File: src/rtl/dmem_dma_arbiter_pkg.sv
// Shared constants and state encoding for the data-bus DMA arbiter.
package dmem_dma_arbiter_pkg;

    localparam logic [15:0] DMEM_LO = 16'h0000;
    localparam logic [15:0] DMEM_HI = 16'h07FF;
    localparam logic [15:0] VMEM_LO = 16'h2000;
    localparam logic [15:0] VMEM_HI = 16'h2960;

    typedef enum logic [1:0] {
        ST_IDLE,
        ST_RD_WAIT,
        ST_CAPTURE,
        ST_WR_WAIT
    } dma_state_e;

endpackage

File: src/rtl/dmem_dma_arbiter_range_check.sv
// Flags a block copy whose source leaves data RAM or whose
// destination leaves video RAM.
module dma_range_check
    import dmem_dma_arbiter_pkg::*;
#(
    parameter int ADDR_W = 16,
    parameter int LEN_W  = 12
) (
    input  logic [ADDR_W-1:0] src,
    input  logic [ADDR_W-1:0] dst,
    input  logic [LEN_W-1:0]  len,
    output logic              range_err
);

    localparam int W = ADDR_W + 1;

    logic [W-1:0] len_x;
    logic [W-1:0] src_end;
    logic [W-1:0] dst_end;

    // One extra bit keeps a wrap past the top of the address space visible.
    always_comb begin
        len_x     = W'(len);
        src_end   = {1'b0, src} + len_x - W'(1);
        dst_end   = {1'b0, dst} + len_x - W'(1);
        range_err = (src_end > W'(DMEM_HI))
                 || (dst < ADDR_W'(VMEM_LO))
                 || (dst_end > W'(VMEM_HI));
    end

endmodule

File: src/rtl/dmem_dma_arbiter.sv
// CPU/DMA bus arbiter: the CPU owns the bus combinationally, the DMA
// copies bytes from data RAM to video RAM in cycles the CPU leaves idle.
module dmem_dma_arbiter
    import dmem_dma_arbiter_pkg::*;
#(
    parameter int ADDR_W = 16,
    parameter int DATA_W = 8,
    parameter int LEN_W  = 12
) (
    input  logic              clk,
    input  logic              rst_n,
    input  logic [ADDR_W-1:0] cpu_addr,
    input  logic [DATA_W-1:0] cpu_wdata,
    input  logic              cpu_w_en,
    input  logic              cpu_r_en,
    output logic [ADDR_W-1:0] bus_addr,
    output logic [DATA_W-1:0] bus_wdata,
    output logic              bus_w_en,
    output logic              bus_r_en,
    input  logic [DATA_W-1:0] dmem_dout,
    input  logic              cfg_start,
    input  logic              cfg_abort,
    input  logic [ADDR_W-1:0] cfg_src,
    input  logic [ADDR_W-1:0] cfg_dst,
    input  logic [LEN_W-1:0]  cfg_len,
    output logic              busy,
    output logic              done,
    output logic              err
);

    dma_state_e        state_q, state_d;
    logic [ADDR_W-1:0] src_q, src_d;
    logic [ADDR_W-1:0] dst_q, dst_d;
    logic [LEN_W-1:0]  rem_q, rem_d;
    logic [DATA_W-1:0] data_q, data_d;
    logic              busy_q, busy_d;
    logic              done_q, done_d;
    logic              err_q, err_d;
    logic              cpu_r_en_q;

    logic free;
    logic dma_rd;
    logic dma_wr;
    logic range_err;

    dma_range_check #(
        .ADDR_W(ADDR_W),
        .LEN_W (LEN_W)
    ) u_range_check (
        .src      (cfg_src),
        .dst      (cfg_dst),
        .len      (cfg_len),
        .range_err(range_err)
    );

    // The cycle after a CPU read is reserved: decode returns data by address.
    always_comb begin
        free   = !cpu_w_en && !cpu_r_en && !cpu_r_en_q;
        dma_rd = free && !cfg_abort && (state_q == ST_RD_WAIT);
        dma_wr = free && !cfg_abort && (state_q == ST_WR_WAIT);
    end

    always_comb begin
        bus_addr  = cpu_addr;
        bus_wdata = cpu_wdata;
        bus_w_en  = cpu_w_en;
        bus_r_en  = cpu_r_en;
        unique case (1'b1)
            dma_rd: begin
                bus_addr = src_q;
                bus_r_en = 1'b1;
            end
            dma_wr: begin
                bus_addr  = dst_q;
                bus_wdata = data_q;
                bus_w_en  = 1'b1;
            end
            default: ;
        endcase
    end

    always_comb begin
        state_d = state_q;
        src_d   = src_q;
        dst_d   = dst_q;
        rem_d   = rem_q;
        data_d  = data_q;
        busy_d  = busy_q;
        done_d  = 1'b0;
        err_d   = err_q;
        unique case (state_q)
            ST_IDLE: begin
                if (cfg_start) begin
                    src_d = cfg_src;
                    dst_d = cfg_dst;
                    rem_d = cfg_len;
                    if (cfg_len == '0) begin
                        done_d = 1'b1;
                        err_d  = 1'b0;
                    end else if (range_err) begin
                        err_d = 1'b1;
                    end else begin
                        err_d   = 1'b0;
                        busy_d  = 1'b1;
                        state_d = ST_RD_WAIT;
                    end
                end
            end
            ST_RD_WAIT: begin
                if (dma_rd) state_d = ST_CAPTURE;
            end
            ST_CAPTURE: begin
                data_d  = dmem_dout;
                state_d = ST_WR_WAIT;
            end
            ST_WR_WAIT: begin
                if (dma_wr) begin
                    src_d = src_q + ADDR_W'(1);
                    dst_d = dst_q + ADDR_W'(1);
                    rem_d = rem_q - LEN_W'(1);
                    if (rem_q == LEN_W'(1)) begin
                        state_d = ST_IDLE;
                        busy_d  = 1'b0;
                        done_d  = 1'b1;
                    end else begin
                        state_d = ST_RD_WAIT;
                    end
                end
            end
            default: state_d = ST_IDLE;
        endcase
        if (cfg_abort && (state_q != ST_IDLE)) begin
            state_d = ST_IDLE;
            busy_d  = 1'b0;
            done_d  = 1'b0;
        end
    end

    always_ff @(posedge clk or negedge rst_n) begin
        if (!rst_n) begin
            state_q    <= ST_IDLE;
            src_q      <= '0;
            dst_q      <= '0;
            rem_q      <= '0;
            data_q     <= '0;
            busy_q     <= 1'b0;
            done_q     <= 1'b0;
            err_q      <= 1'b0;
            cpu_r_en_q <= 1'b0;
        end else begin
            state_q    <= state_d;
            src_q      <= src_d;
            dst_q      <= dst_d;
            rem_q      <= rem_d;
            data_q     <= data_d;
            busy_q     <= busy_d;
            done_q     <= done_d;
            err_q      <= err_d;
            cpu_r_en_q <= cpu_r_en;
        end
    end

    assign busy = busy_q;
    assign done = done_q;
    assign err  = err_q;

endmodule

File: config.mk
export PLATFORM = asap7
export DESIGN_NAME = dmem_dma_arbiter
export DESIGN_NICKNAME = d
export VERILOG_FILES = /design/src/rtl/dmem_dma_arbiter_pkg.sv /design/src/rtl/dmem_dma_arbiter_range_check.sv /design/src/rtl/dmem_dma_arbiter.sv
export SDC_FILE = /design/constraint.sdc
export NUM_CORES = 1
export LEC_CHECK = 0
export BUFFER_PORTS_ARGS = -buffer_cell BUFx2_ASAP7_75t_R
export CAP_MARGIN = 0
export CORE_ASPECT_RATIO = 1.5
export CORE_UTILIZATION = 35
export CORNER = TC
export CTS_CLUSTER_SIZE = 40
export DETAILED_ROUTE_END_ITERATION = 10
export PLACE_DENSITY_LB_ADDON = 0.12
export SLEW_MARGIN = 30
export SYNTH_ARGS = -nofsm -noshare
export SYNTH_HDL_FRONTEND = slang
export SYNTH_SLANG_ARGS = --single-unit
File: constraint.sdc
# times in ps, capacitances in fF
create_clock -name clk -period 430 [get_ports clk]
set_clock_uncertainty 15 [all_clocks]
set_input_delay 43 -clock clk [delete_from_list [all_inputs] [get_ports clk]]
set_output_delay 43 -clock clk [all_outputs]
set_load 2 [all_outputs]
After elaboration in Yosys (flattened, before gate mapping)
Index checks and enable logic that the tools add are counted.
- register bits: 58
- bits in latches: 0
- memory bits (writable): 0
- bits in read-only memories: 0
- input bits: 82
- output and inout bits: 29
- logic and storage cells: 88
- memories: 0
- add/subtract/negate cells: 7
- $mul: 0
- divide/modulo/power cells: 0
- order comparisons: 3
- eq/ne operators: 12
- shift operators: 0
- multiplexer cells: 36
- bitwise operators: 0
- reduce and logical (&&, ||, !) cells: 21
- operator list (operator ; number):
    $pmux W16 S2 ; 3
    $mux W16 ; 4
    $add A16 B12 Y17 ; 2
    $sub A17 B1 Y17 const B ; 2
    $add A16 B1 Y16 const B ; 2
    $mux W12 ; 2
    $pmux W12 S2 ; 1
    $gt A17 B11 Y1 const B ; 1
    $gt A17 B14 Y1 const B ; 1
    $lt A16 B14 Y1 const B ; 1
    $mux W1 ; 16
    $eq A12 B1 Y1 const B ; 1
    $logic_not A12 Y1 ; 1
    $mux W2 ; 6
    $sub A12 B1 Y12 const B ; 1
    $ne A3 B3 Y1 const B ; 3
    $mux W8 ; 1
    $pmux W2 S4 ; 1
    $logic_and A1 B1 Y1 ; 6
    $ne A3 B2 Y1 const B ; 2
    $reduce_and A6 Y1 ; 1
    $reduce_and A5 Y1 ; 1
    $eq A2 B2 Y1 const B ; 2
    $logic_not A1 Y1 ; 4
    10 further kinds ; 14

Longest topological paths before layout
Gate-level depths: netlist of the first run.
- word-level depth: 10
- gate-level depth with buffers: 12
- mapped depth without buffers: 10

Hierarchy
Synthesis of the first run repeated with hierarchy kept, for this count alone.
- cells, all modules: 770
- area total of the unflattened synthesis: 94.624 µm²
- by module, submodules not included (module ; times used ; cells an instance ; area each (µm²) ; sequential area each (µm²)):
    dmem_dma_arbiter ; 1 ; 454 ; 59.545 ; 21.987
    dma_range_check ; 1 ; 316 ; 35.079 ; 0.000

Worst setup path after synthesis of the first run
OpenSTA, ideal clock, no wires.
- kind: reg2reg
- start: register src_q[1]
- end: register src_q[14]
- setup time: 8.4 ps
- arrival time: 408.5 ps
- data required time: 406.6 ps
- setup slack: -1.9 ps
- cell stages (with the launch flop): 11
- buffers on the path: 0
- period minus slack after synthesis: 431.9 ps
- cells stage by stage: DFFASRHQNx1 OR4x1 OR4x1 OR3x1 OR2x2 OR3x1 OR2x2 OR3x1 OR2x2 OA21x2 OA21x2
- word-level cells in the longest chain between the ends: 3
- RTL lines (what ; line ; RTL):
    from (decl) ; dmem_dma_arbiter.sv:32 ; logic [ADDR_W-1:0] src_q, src_d;
    from (signal assigned) ; dmem_dma_arbiter.sv:152 ; src_q <= src_d;
    $add A16 B1 Y16 ; dmem_dma_arbiter.sv:118 ; src_d = src_q + ADDR_W'(1);
    $mux W16 ; dmem_dma_arbiter.sv:117 ; if (dma_wr) begin
    $pmux W16 S2 ; dmem_dma_arbiter.sv:91 ; unique case (state_q)
No other way between the ends. The select of a mux whose other input is x is not followed.
A chain may end at the register's enable or synchronous reset.

Worst setup path in the final report of the first run
- start: register src_q[3]
- end: register src_q[14]
Same word-level chain as after synthesis.

==> flow_summary.yaml, run 1 <==
placed_design:
  hpwlAfterDp_mm: 1.94
  place.gp.congestion: 0.570
  io_buffers: 110
  place_area_um2: 113
  dp_slack_ps: -19.7
yosys:
  synth_area_leaders: "DFFASRHQNx1 23%, AO21x1 10%, XNOR2x2 6.0%"
  synthArstFlopShare: 1.00
  synth_ff_type: "DFFASRHQNx1"
  synth_area_leader_cell: "DFFASRHQNx1"
  seq_area_frac_synth: 0.230
  synth-seq-cells: 58
  netlist_area_um2: 95.7
  avgSynthCellArea_um2: 0.121
  synth_cells: 790
  synth_most_common_cell: "AO21x1"
  yosysUniqueCellTypes: 42
  synthTopCellsByCount: "109 x AO21x1, 62 x BUFx2, 60 x INVx1"
  synth_top_area_share: 0.230
  synth_warnings: 1
final_layout:
  final_area_um2: 118
  multi_input_area_um2: 65.8
  diodes: 0
  fill_cells: 1497
  finish.net_count: 1102
  finish.utilization: 0.438
  drive_above_1_share: 0.416
  register_area_um2: 22.0
  areaGrowthSynthToFinish_pct: 23.0
timing:
  post-route-period-util: 0.990
  setup_violations: 0
  max-slew-margin-rel: 0.334
  tightestPinTransition_ps: 213
  finalCriticalPeriod_ps: 426
  hold-worst-slack_ps: -2.72
  hold_viol: 1
  slew_violations: 0
  fmax_mhz: 2350
  rsz0062_at_grt: "yes"
  setup_slack_ps: 4.20
worst_setup_path:
  cp-startpoint: "src_q[3]$_DFFE_PN0P_"
  reg2reg_slack_ps: 4
  crit_path_start_kind: "register"
  endpoint_kind: "register"
  worst-setup-path-type: "reg2reg"
  cp.required_ps: 472
  crit_fanout: 5
  worst_ep_arrival_time_ps: 468
  r2r-start: "src_q[3]$_DFFE_PN0P_"
global_routing:
  grt_overflow: 0
  grt_max_degree: 59
  grt_pass1_wl_mm: 3.80
  grt_usage: 0.0846
  first_global_vias: 7639
die:
  fp.coreArea_um2: 269
  die_h_um: 22.3
  die-area_um2: 345
  dieWidth_um: 15.5
  rows: 74
  io_pins: 111
  start_util: 0.356
routing:
  firstDrtPassIters: 3
  antenna_left: 0
  dr_wl_m4_um: 143
  viasPerCell: 6.85
  wl_per_cell_um: 2.05
  drt-total-wl_mm: 2.40
  drt_iter0_drc: 179
  wl_m2_um: 893
  drc: 0
  via_count: 8021
  routed-wl-m3_mm: 1.29
min_path:
  min_path_type: "in2async"
job:
  drv_cap: 0
pwr:
  power_frac_clock: 0.245
  power_switching_share: 0.363
  switching_power_uw: 196
  seq_power_share: 0.295
  power_uw: 540
  p_per_area_nw_per_um2: 4590
  p_leak_nw: 88.3
  combPwrFrac: 0.461
  intPower_uw: 344
  peakVddDrop_v: 0.00141
clock_tree:
  cts_tree: "built"
  insertion_delay_ps: 63
  cts_max_level: 3
  clock-root-buffer: "BUFx4"
  cts_buffers: 9
  clock-sinks: 58
  clock_path_buffers: 2
  clkTransAtPathRegs_ps: 20
run_status:
  status: "complete, but fails checks"
  violations: "hold timing"
## worst max-delay path, stage by stage (launching register included)
cell         delay, ps
DFFASRHQNx1         64
OR4x1               54
OR4x1               53
OR3x1               40
OR2x2               28
OR3x1               33
OR2x2               27
OR3x1               32
OR2x2               27
OA21x2              19
OA21x2              23
## worst paths after layout
check                           cells after the start               endpoint
worst min register to register                      1   rem_q[8]$_DFFE_PN0P_
worst min-delay path                                2  dst_q[13]$_DFFE_PN0P_
worst max-delay path                               10  src_q[14]$_DFFE_PN0P_
min in group clk                                    4   src_q[2]$_DFFE_PN0P_
max in group asynchronous                           2   src_q[0]$_DFFE_PN0P_
worst max register to register                     10  src_q[14]$_DFFE_PN0P_
## cell usage in the layout, fill, tap and decap left out, types with 14 or more instances in the layout
cell	count
AND2x2	14
AND3x1	21
AND4x1	15
AO21x1	108
AOI21x1	19
AOI22x1	26
BUFx2	140
BUFx3	81
DFFASRHQNx1	58
INVx1	59
NAND2x1	34
NOR2x1	35
OA211x2	21
OA21x2	50
OAI21x1	41
OR2x2	35
OR3x1	49
TIEHIx1	58
XNOR2x2	36
## layout make-up
class / instances / area share
Sequential cell: 58 / 0.187
Timing Repair Buffer: 230 / 0.158
Tie cell: 58 / 0.0216
Clock inverter: 1 / 0.000620
Clock buffer: 13 / 0.0143
Inverter: 60 / 0.0224
Tap cell: 148 / 0.0367
Multi-Input combinational cell: 603 / 0.559
## cells by family (layout without fill, tap and decap cells)
family,Yosys count,in the layout,share of synthesized area
compound gates,310,310,0.362
xor+xnor,50,50,0.0844
fa+ha+maj,1,1,0.00137
buf+inv,128,304,0.0820
flops,58,58,0.230
other cells,1,58,0.000457
simple gates,242,242,0.240
## through the flow
step	TNS, ps	instances
after global placement	-31.8	1123
after CTS	-1.74	1168
after floorplan	0	847
after global routing	-4.02	1171
after detailed placement	-45.6	1123
final	0	1171
## state kept, by name (all words and copies together) (netlist names)
name / count
cpu_r_en_q: 1
state_q: 2
rem_q: 12
done: 1
err: 1
src_q: 16
data_q: 8
busy: 1
dst_q: 16
## repair_timing
action                                  in CTS  in global routing
pin swaps                                    6                  4
hold endpoints to repair                    19                  1
endpoints found under the setup margin       2                  6
hold buffers                                29                  1
setup buffers                                2                  2
resized for setup                            0                  1
## per-layer routing
metal / up-vias / global-route usage / part of all wire
M7: - / 0 / 0
M1: 3230 / - / -
M5: 0 / 0.0254 / 0.030
M4: 51 / 0.0179 / 0.060
M2: 4437 / 0.175 / 0.37
M6: 0 / 0 / 0
M3: 303 / 0.189 / 0.54
## power groups by stage
stage	Clock [mW]	Sequential (mW)	Combinational (mW)
floorplan	0	0.162	0.182
global placement	0	0.163	0.244
detailed placement	0	0.163	0.244
CTS	0.134	0.159	0.250
global route	0.139	0.160	0.262
finish	0.132	0.159	0.249
No activity file was read; power rests on OpenSTA's default activity.
==> inputs of run 2 (changes only) <==
--- a/config.mk
+++ b/config.mk
@@ -9,3 +9,2 @@
 export CAP_MARGIN = 0
-export CORE_ASPECT_RATIO = 1.5
 export CORE_UTILIZATION = 35
==> constraint.sdc (replaced) <==
# times in ps, capacitances in fF
create_clock -name clk -period 430 [get_ports clk]
set_clock_uncertainty 15 [all_clocks]
set_input_delay 21.5 -clock clk [delete_from_list [all_inputs] [get_ports clk]]
set_output_delay 21.5 -clock clk [all_outputs]
set_load 2 [all_outputs]
==> run 2 against run 1 <==
Compared with the run above: fmax rose by 1.9%; register-to-register slack better by 8 ps; largest cell class unchanged; critical path type unchanged; die area is 0.40% lower; critical path depth did not move; cell area down 0.65%; the run now ends clean; core utilization hardly changed; clock-buffer cell count is 2 lower; sequential share of layout area up 0.12 points; first-iteration DRC count shrank 42%; via count grew 1.3%; final cell count shrank 1.8%.
==> flow_summary.yaml, run 2 (synthesized netlist as in run 1, its figures left out) <==
run_status:
  status: "completed"
worst_setup_path:
  crit_fanout: 4
  crit_end: "src_q[14]$_DFFE_PN0P_"
  reg2reg_slack_ps: 12
  cp-startpoint: "src_q[3]$_DFFE_PN0P_"
  r2r-start: "src_q[3]$_DFFE_PN0P_"
  worst_ep_arrival_time_ps: 460
  rr_worst_depth: 10
  crit_path_start_kind: "register"
  endpoint_kind: "register"
  worst-setup-path-type: "reg2reg"
  r2r-end: "src_q[14]$_DFFE_PN0P_"
  cp.required_ps: 472
placed_design:
  place.gp.congestion: 0.556
  placedCellCount: 1056
  hpwlAfterDp_mm: 1.88
  io_buffers: 110
  dp_slack_ps: 9.68
  place_area_um2: 109
final_layout:
  diodes: 0
  fill_cells: 1547
  areaGrowthSynthToFinish_pct: 22.2
  finish.utilization: 0.438
  drive_above_1_share: 0.419
  top_regs: "dst_q x16, src_q x16, rem_q x12"
  final_area_um2: 117
  finish.net_count: 1108
  layout_common_cells: "188 x BUFx2, 108 x AO21x1, 60 x INVx1"
  final_common_cell: "BUFx2"
  layoutNonFillerInstCount: 1150
pwr:
  switching_power_uw: 199
  p_leak_nw: 87.9
  p_per_area_nw_per_um2: 4440
  peakVddDrop_v: 0.00231
  intPower_uw: 320
  power_switching_share: 0.384
  seq_power_share: 0.306
  power_frac_clock: 0.223
  power_uw: 519
  combPwrFrac: 0.471
die:
  start_util: 0.359
  dieWidth_um: 18.5
  die-area_um2: 344
  io_pins: 111
  rows: 60
  die_h_um: 18.5
  fp.coreArea_um2: 267
clock_tree:
  clock-sinks: 58
  cts_resized: 0
  cts_tree: "built"
  cts_max_level: 3
  clock_path_buffers: 2
  clock-root-buffer: "BUFx4"
  insertion_delay_ps: 62
  clkTransAtPathRegs_ps: 21
  cts_buffers: 9
timing:
  post-route-period-util: 0.972
  hold_viol: 0
  rsz0062_at_grt: "no"
  max-slew-margin-rel: 0.573
  slew_violations: 0
  fmax_mhz: 2390
  finalCriticalPeriod_ps: 418
  setup_tns_ps: 0
  hold-worst-slack_ps: 2.75
  setup_violations: 0
  tightestPinTransition_ps: 137
  setup_slack_ps: 12.0
global_routing:
  grt_max_degree: 59
  grt_usage: 0.0833
  grt_pass1_wl_mm: 3.74
  grt_overflow: 0
  first_global_vias: 7476
routing:
  drc: 0
  routed-wl-m3_mm: 1.17
  drt_iter0_drc: 103
  wl_per_cell_um: 2.08
  antenna_left: 0
  viasPerCell: 7.06
  maxUsedRoutingLayer: "M5"
  dr_wl_m4_um: 128
  firstDrtPassIters: 4
  wl_m2_mm: 1.02
  via_count: 8124
  drt-total-wl_mm: 2.39
min_path:
  min_path_type: "in2reg"
  min_from: "cfg_len[4]"
job:
  drv_cap: 0
==> run 2: cell types whose count changed in the layout (fill, tap and decap cells not counted), sizes merged <==
cell	delta
INV	+3
BUF	+4
==> run 2: worst min-delay path by stage <==
stage	to	slack, ps	cells after the start
global placement	cpu_r_en_q$_DFF_PN0_	15	1
finish	rem_q[4]$_DFFE_PN0P_	3	4
detailed placement	cpu_r_en_q$_DFF_PN0_	15	1
floorplan	busy$_DFFE_PN0P_	-15	0
CTS	rem_q[4]$_DFFE_PN0P_	0.2	4
global route	dst_q[0]$_DFFE_PN0P_	0.2	4
==> run 2: final cells by class <==
type                    count  area, µm²  area share
well taps                 120       3.50      0.0299
inverters                  60       2.62      0.0224
multi-input cells         603       65.8       0.563
repair buffers            236       18.9       0.162
clock inverters             4      0.321     0.00274
clock buffers              11       1.20      0.0102
tie cells                  58       2.54      0.0217
flip-flops and latches     58       22.0       0.188
==> run 2: metal layers <==
| layer | global-route usage | vias up |
|---|---|---|
| M1 | - | 3242 |
| M2 | 0.201 | 4521 |
| M3 | 0.168 | 292 |
| M4 | 0.0192 | 69 |
| M5 | 0.0171 | 0 |
| M6 | 0 | 0 |
| M7 | 0 | - |
==> run 2: power by group through the flow <==
| stage | combinational, mW | clock [mW] | sequential [mW] |
|---|---|---|---|
| 2_1_floorplan | 0.182 | 0 | 0.162 |
| 3_3_place_gp | 0.231 | 0 | 0.162 |
| 3_5_place_dp | 0.231 | 0 | 0.162 |
| 4_1_cts | 0.243 | 0.118 | 0.159 |
| 5_1_grt | 0.257 | 0.124 | 0.160 |
| 6_report | 0.245 | 0.116 | 0.159 |
==> run 2: critical path, stage by stage (launching register included) <==
cell         delay, ps
DFFASRHQNx1         62
OR4x1               45
OR4x1               45
OR3x1               41
OR2x2               31
OR3x1               37
OR2x2               32
OR3x1               34
OR2x2               27
OA21x2              18
OA21x2              23
==> run 2: timing repair <==
item	CTS	global route
hold buffers	74	3
setup buffers	0	0
setup endpoints to repair	0	0
hold endpoints to repair	97	28
==> inputs of run 3 (changes only) <==
ABC_AREA = 1   (was unset)
CORE_ASPECT_RATIO = 0.9   (was unset)
RECOVER_POWER = 100   (was unset)
==> run 3 against run 2 <==
Compared with the run above: synthesized cell count is 7.8% higher; fmax up 0.69%; via count is 2.1% lower; setup slack better by 2.9 ps; hold slack gained 0.090 ps; routed wire length increased by 1.1%; sequential share of layout area decreased by 0.063 points; clock-buffer cell count grew 3; largest cell class unchanged; highest routed layer unchanged.
==> flow_summary.yaml, run 3 <==
clock_tree:
  cts_max_level: 3
  clock_path_buffers: 2
  post-cts-setup-buffers: 0
  cts_resized: 0
  insertion_delay_ps: 62
  clkTransAtPathRegs_ps: 21
  clock-sinks: 58
  hold_buffers: 70
  cts_tree: "built"
  cts_buffers: 9
  clock-root-buffer: "BUFx4"
die:
  io_pins: 111
  rows: 58
  die-area_um2: 349
  start_util: 0.355
  dieWidth_um: 19.6
  fp.coreArea_um2: 274
  die_h_um: 17.8
routing:
  via_count: 7957
  drc: 0
  wl_m2_mm: 1.06
  firstDrtPassIters: 4
  drt-total-wl_mm: 2.42
  dr_wl_m4_um: 168
  viasPerCell: 6.56
  antenna_left: 0
  drt_iter0_drc: 145
  routed-wl-m3_mm: 1.12
  wl_per_cell_um: 2.00
pwr:
  p_leak_nw: 80.0
  p_per_area_nw_per_um2: 6980
  power_uw: 819
  peakVddDrop_v: 0.00188
yosys:
  avgSynthCellArea_um2: 0.114
  synth_area_leader_cell: "DFFASRHQNx1"
  synth-seq-cells: 58
  synthArstFlopShare: 1.00
  synth_warnings: 1
  synth_cells: 852
  seq_area_frac_synth: 0.226
  synth_most_common_cell: "INVx1"
  synth_area_leaders: "DFFASRHQNx1 23%, NOR2x1 7.6%, INVx1 7.2%"
  synth_ff_type: "DFFASRHQNx1"
  netlist_area_um2: 97.3
  synth_top_area_share: 0.226
  yosysUniqueCellTypes: 37
  synthTopCellsByCount: "161 x INVx1, 85 x NOR2x1, 78 x NAND2x1"
final_layout:
  register_area_um2: 22.0
  drive_above_1_share: 0.339
  top_regs: "dst_q x16, src_q x16, rem_q x12"
  finish.utilization: 0.428
  multi_input_area_um2: 65.0
  finish.net_count: 1175
  diodes: 0
  layout_common_cells: "191 x BUFx2, 161 x INVx1, 85 x NOR2x1"
  fill_cells: 1559
  layoutNonFillerInstCount: 1213
  areaGrowthSynthToFinish_pct: 20.6
  final_common_cell: "BUFx2"
timing:
  setup_violations: 0
  finalCriticalPeriod_ps: 415
  rsz0062_at_grt: "no"
  post-route-period-util: 0.965
  slew_violations: 0
  tightestPinTransition_ps: 216
  hold_viol: 0
  max-slew-margin-rel: 0.325
  setup_tns_ps: 0
  fmax_mhz: 2410
placed_design:
  io_buffers: 110
  hpwlAfterDp_mm: 1.94
  place.gp.congestion: 0.562
  placedCellCount: 1125
worst_setup_path:
  crit_path_start_kind: "register"
  worst_ep_arrival_time_ps: 442
  slowest_delay_ps: 69
  cp.required_ps: 457
  critical_path_buf_inv_count: 0
  cp_common_cell: "AND3x1"
  endpoint_kind: "register"
  worst-setup-path-type: "reg2reg"
  critPathTopFamily: "simple AND/OR/NAND/NOR gates"
  path_cells: "NOR2x1, AND3x1, AND3x1, AND3x1, AND3x1, NAND2x1, OR3x1, OR3x1, OAI21x1, AOI21x1, OAI22x1"
  crit_slowest_cell: "DFFASRHQNx1"
  crit_fanout: 4
run_status:
  status: "completed"
job:
  drv_cap: 0
global_routing:
  first_global_vias: 7306
  grt_usage: 0.0841
  grt_pass1_wl_mm: 3.76
  grt_max_degree: 36
  grt_overflow: 0
min_path:
  min_path_type: "in2reg"
==> run 3: changes by cell type in the layout (fill, tap and decap cells not counted), moves of 25 or more <==
cell     change
AO21x1      -45
NAND2x1     +44
AOI21x1     +28
NOR2x1      +50
INVx1      +101
OR2x2       -32
OR3x1       -39
BUFx3       -28
XNOR2x2     -25
==> run 3: metrics by stage <==
step	area [µm²]	setup WS (ps)	hold slack, ps
2_1_floorplan	99.8	36.2	-14.7
3_3_place_gp	110	12.6	15.4
3_5_place_dp	110	11.8	15.9
4_1_cts	117	18.5	0.0925
5_1_grt	117	1.58	0.697
6_report	117	14.9	2.84
==> run 3: logic make-up after synthesis <==
kind of cell	after synthesis	share of synthesized area
AO/OA/AOI/OAI	272	0.313
XOR/XNOR	53	0.0892
buffers and inverters	201	0.105
flip-flops	58	0.226
other	1	0.000450
AND/OR/NAND/NOR	267	0.266
==> run 3: path summary, 6_finish.rpt <==
check | startpoint | to | slack, ps | cells after the start
min in group asynchronous | rst_n | dst_q[12]$_DFFE_PN0P_ | 3 | 3
min reg2reg | rem_q[4]$_DFFE_PN0P_ | rem_q[4]$_DFFE_PN0P_ | 39 | 1
max | src_q[0]$_DFFE_PN0P_ | src_q[15]$_DFFE_PN0P_ | 15 | 11
max in group asynchronous | rst_n | src_q[7]$_DFFE_PN0P_ | 282 | 4
max reg2reg | src_q[0]$_DFFE_PN0P_ | src_q[15]$_DFFE_PN0P_ | 15 | 11
min | cfg_len[9] | rem_q[9]$_DFFE_PN0P_ | 3 | 3
==> run 3: metal layers <==
metal  global-route usage  vias up  share of wire
M6                      0        0              0
M1                      -     3187              -
M3                  0.161      359           0.46
M2                  0.214     4327           0.44
M5                 0.0162        0          0.027
M7                      0        -              0
M4                 0.0190       84          0.069
==> run 3: area by class of cell <==
| cell class | instances | area share |
|---|---|---|
| flip-flops and latches | 58 | 0.187 |
| tie cells | 58 | 0.0216 |
| repair buffers | 201 | 0.126 |
| clock buffers | 14 | 0.0147 |
| clock inverters | 1 | 0.000622 |
| well taps | 116 | 0.0288 |
| inverters | 173 | 0.0660 |
| multi-input cells | 592 | 0.555 |
==> run 3: tightest hold or removal path, delay by kind of cell <==
| family | cells | cell delay, ps |
|---|---|---|
| AOI/OAI and AO/OA | 2 | 47 |
| buffers and inverters | 1 | 23 |
==> run 3: power by group <==
group	internal [mW]	switching [mW]
registers	0.216	0.0432
logic	0.193	0.235
clock network	0.0734	0.0581
total	0.483	0.336
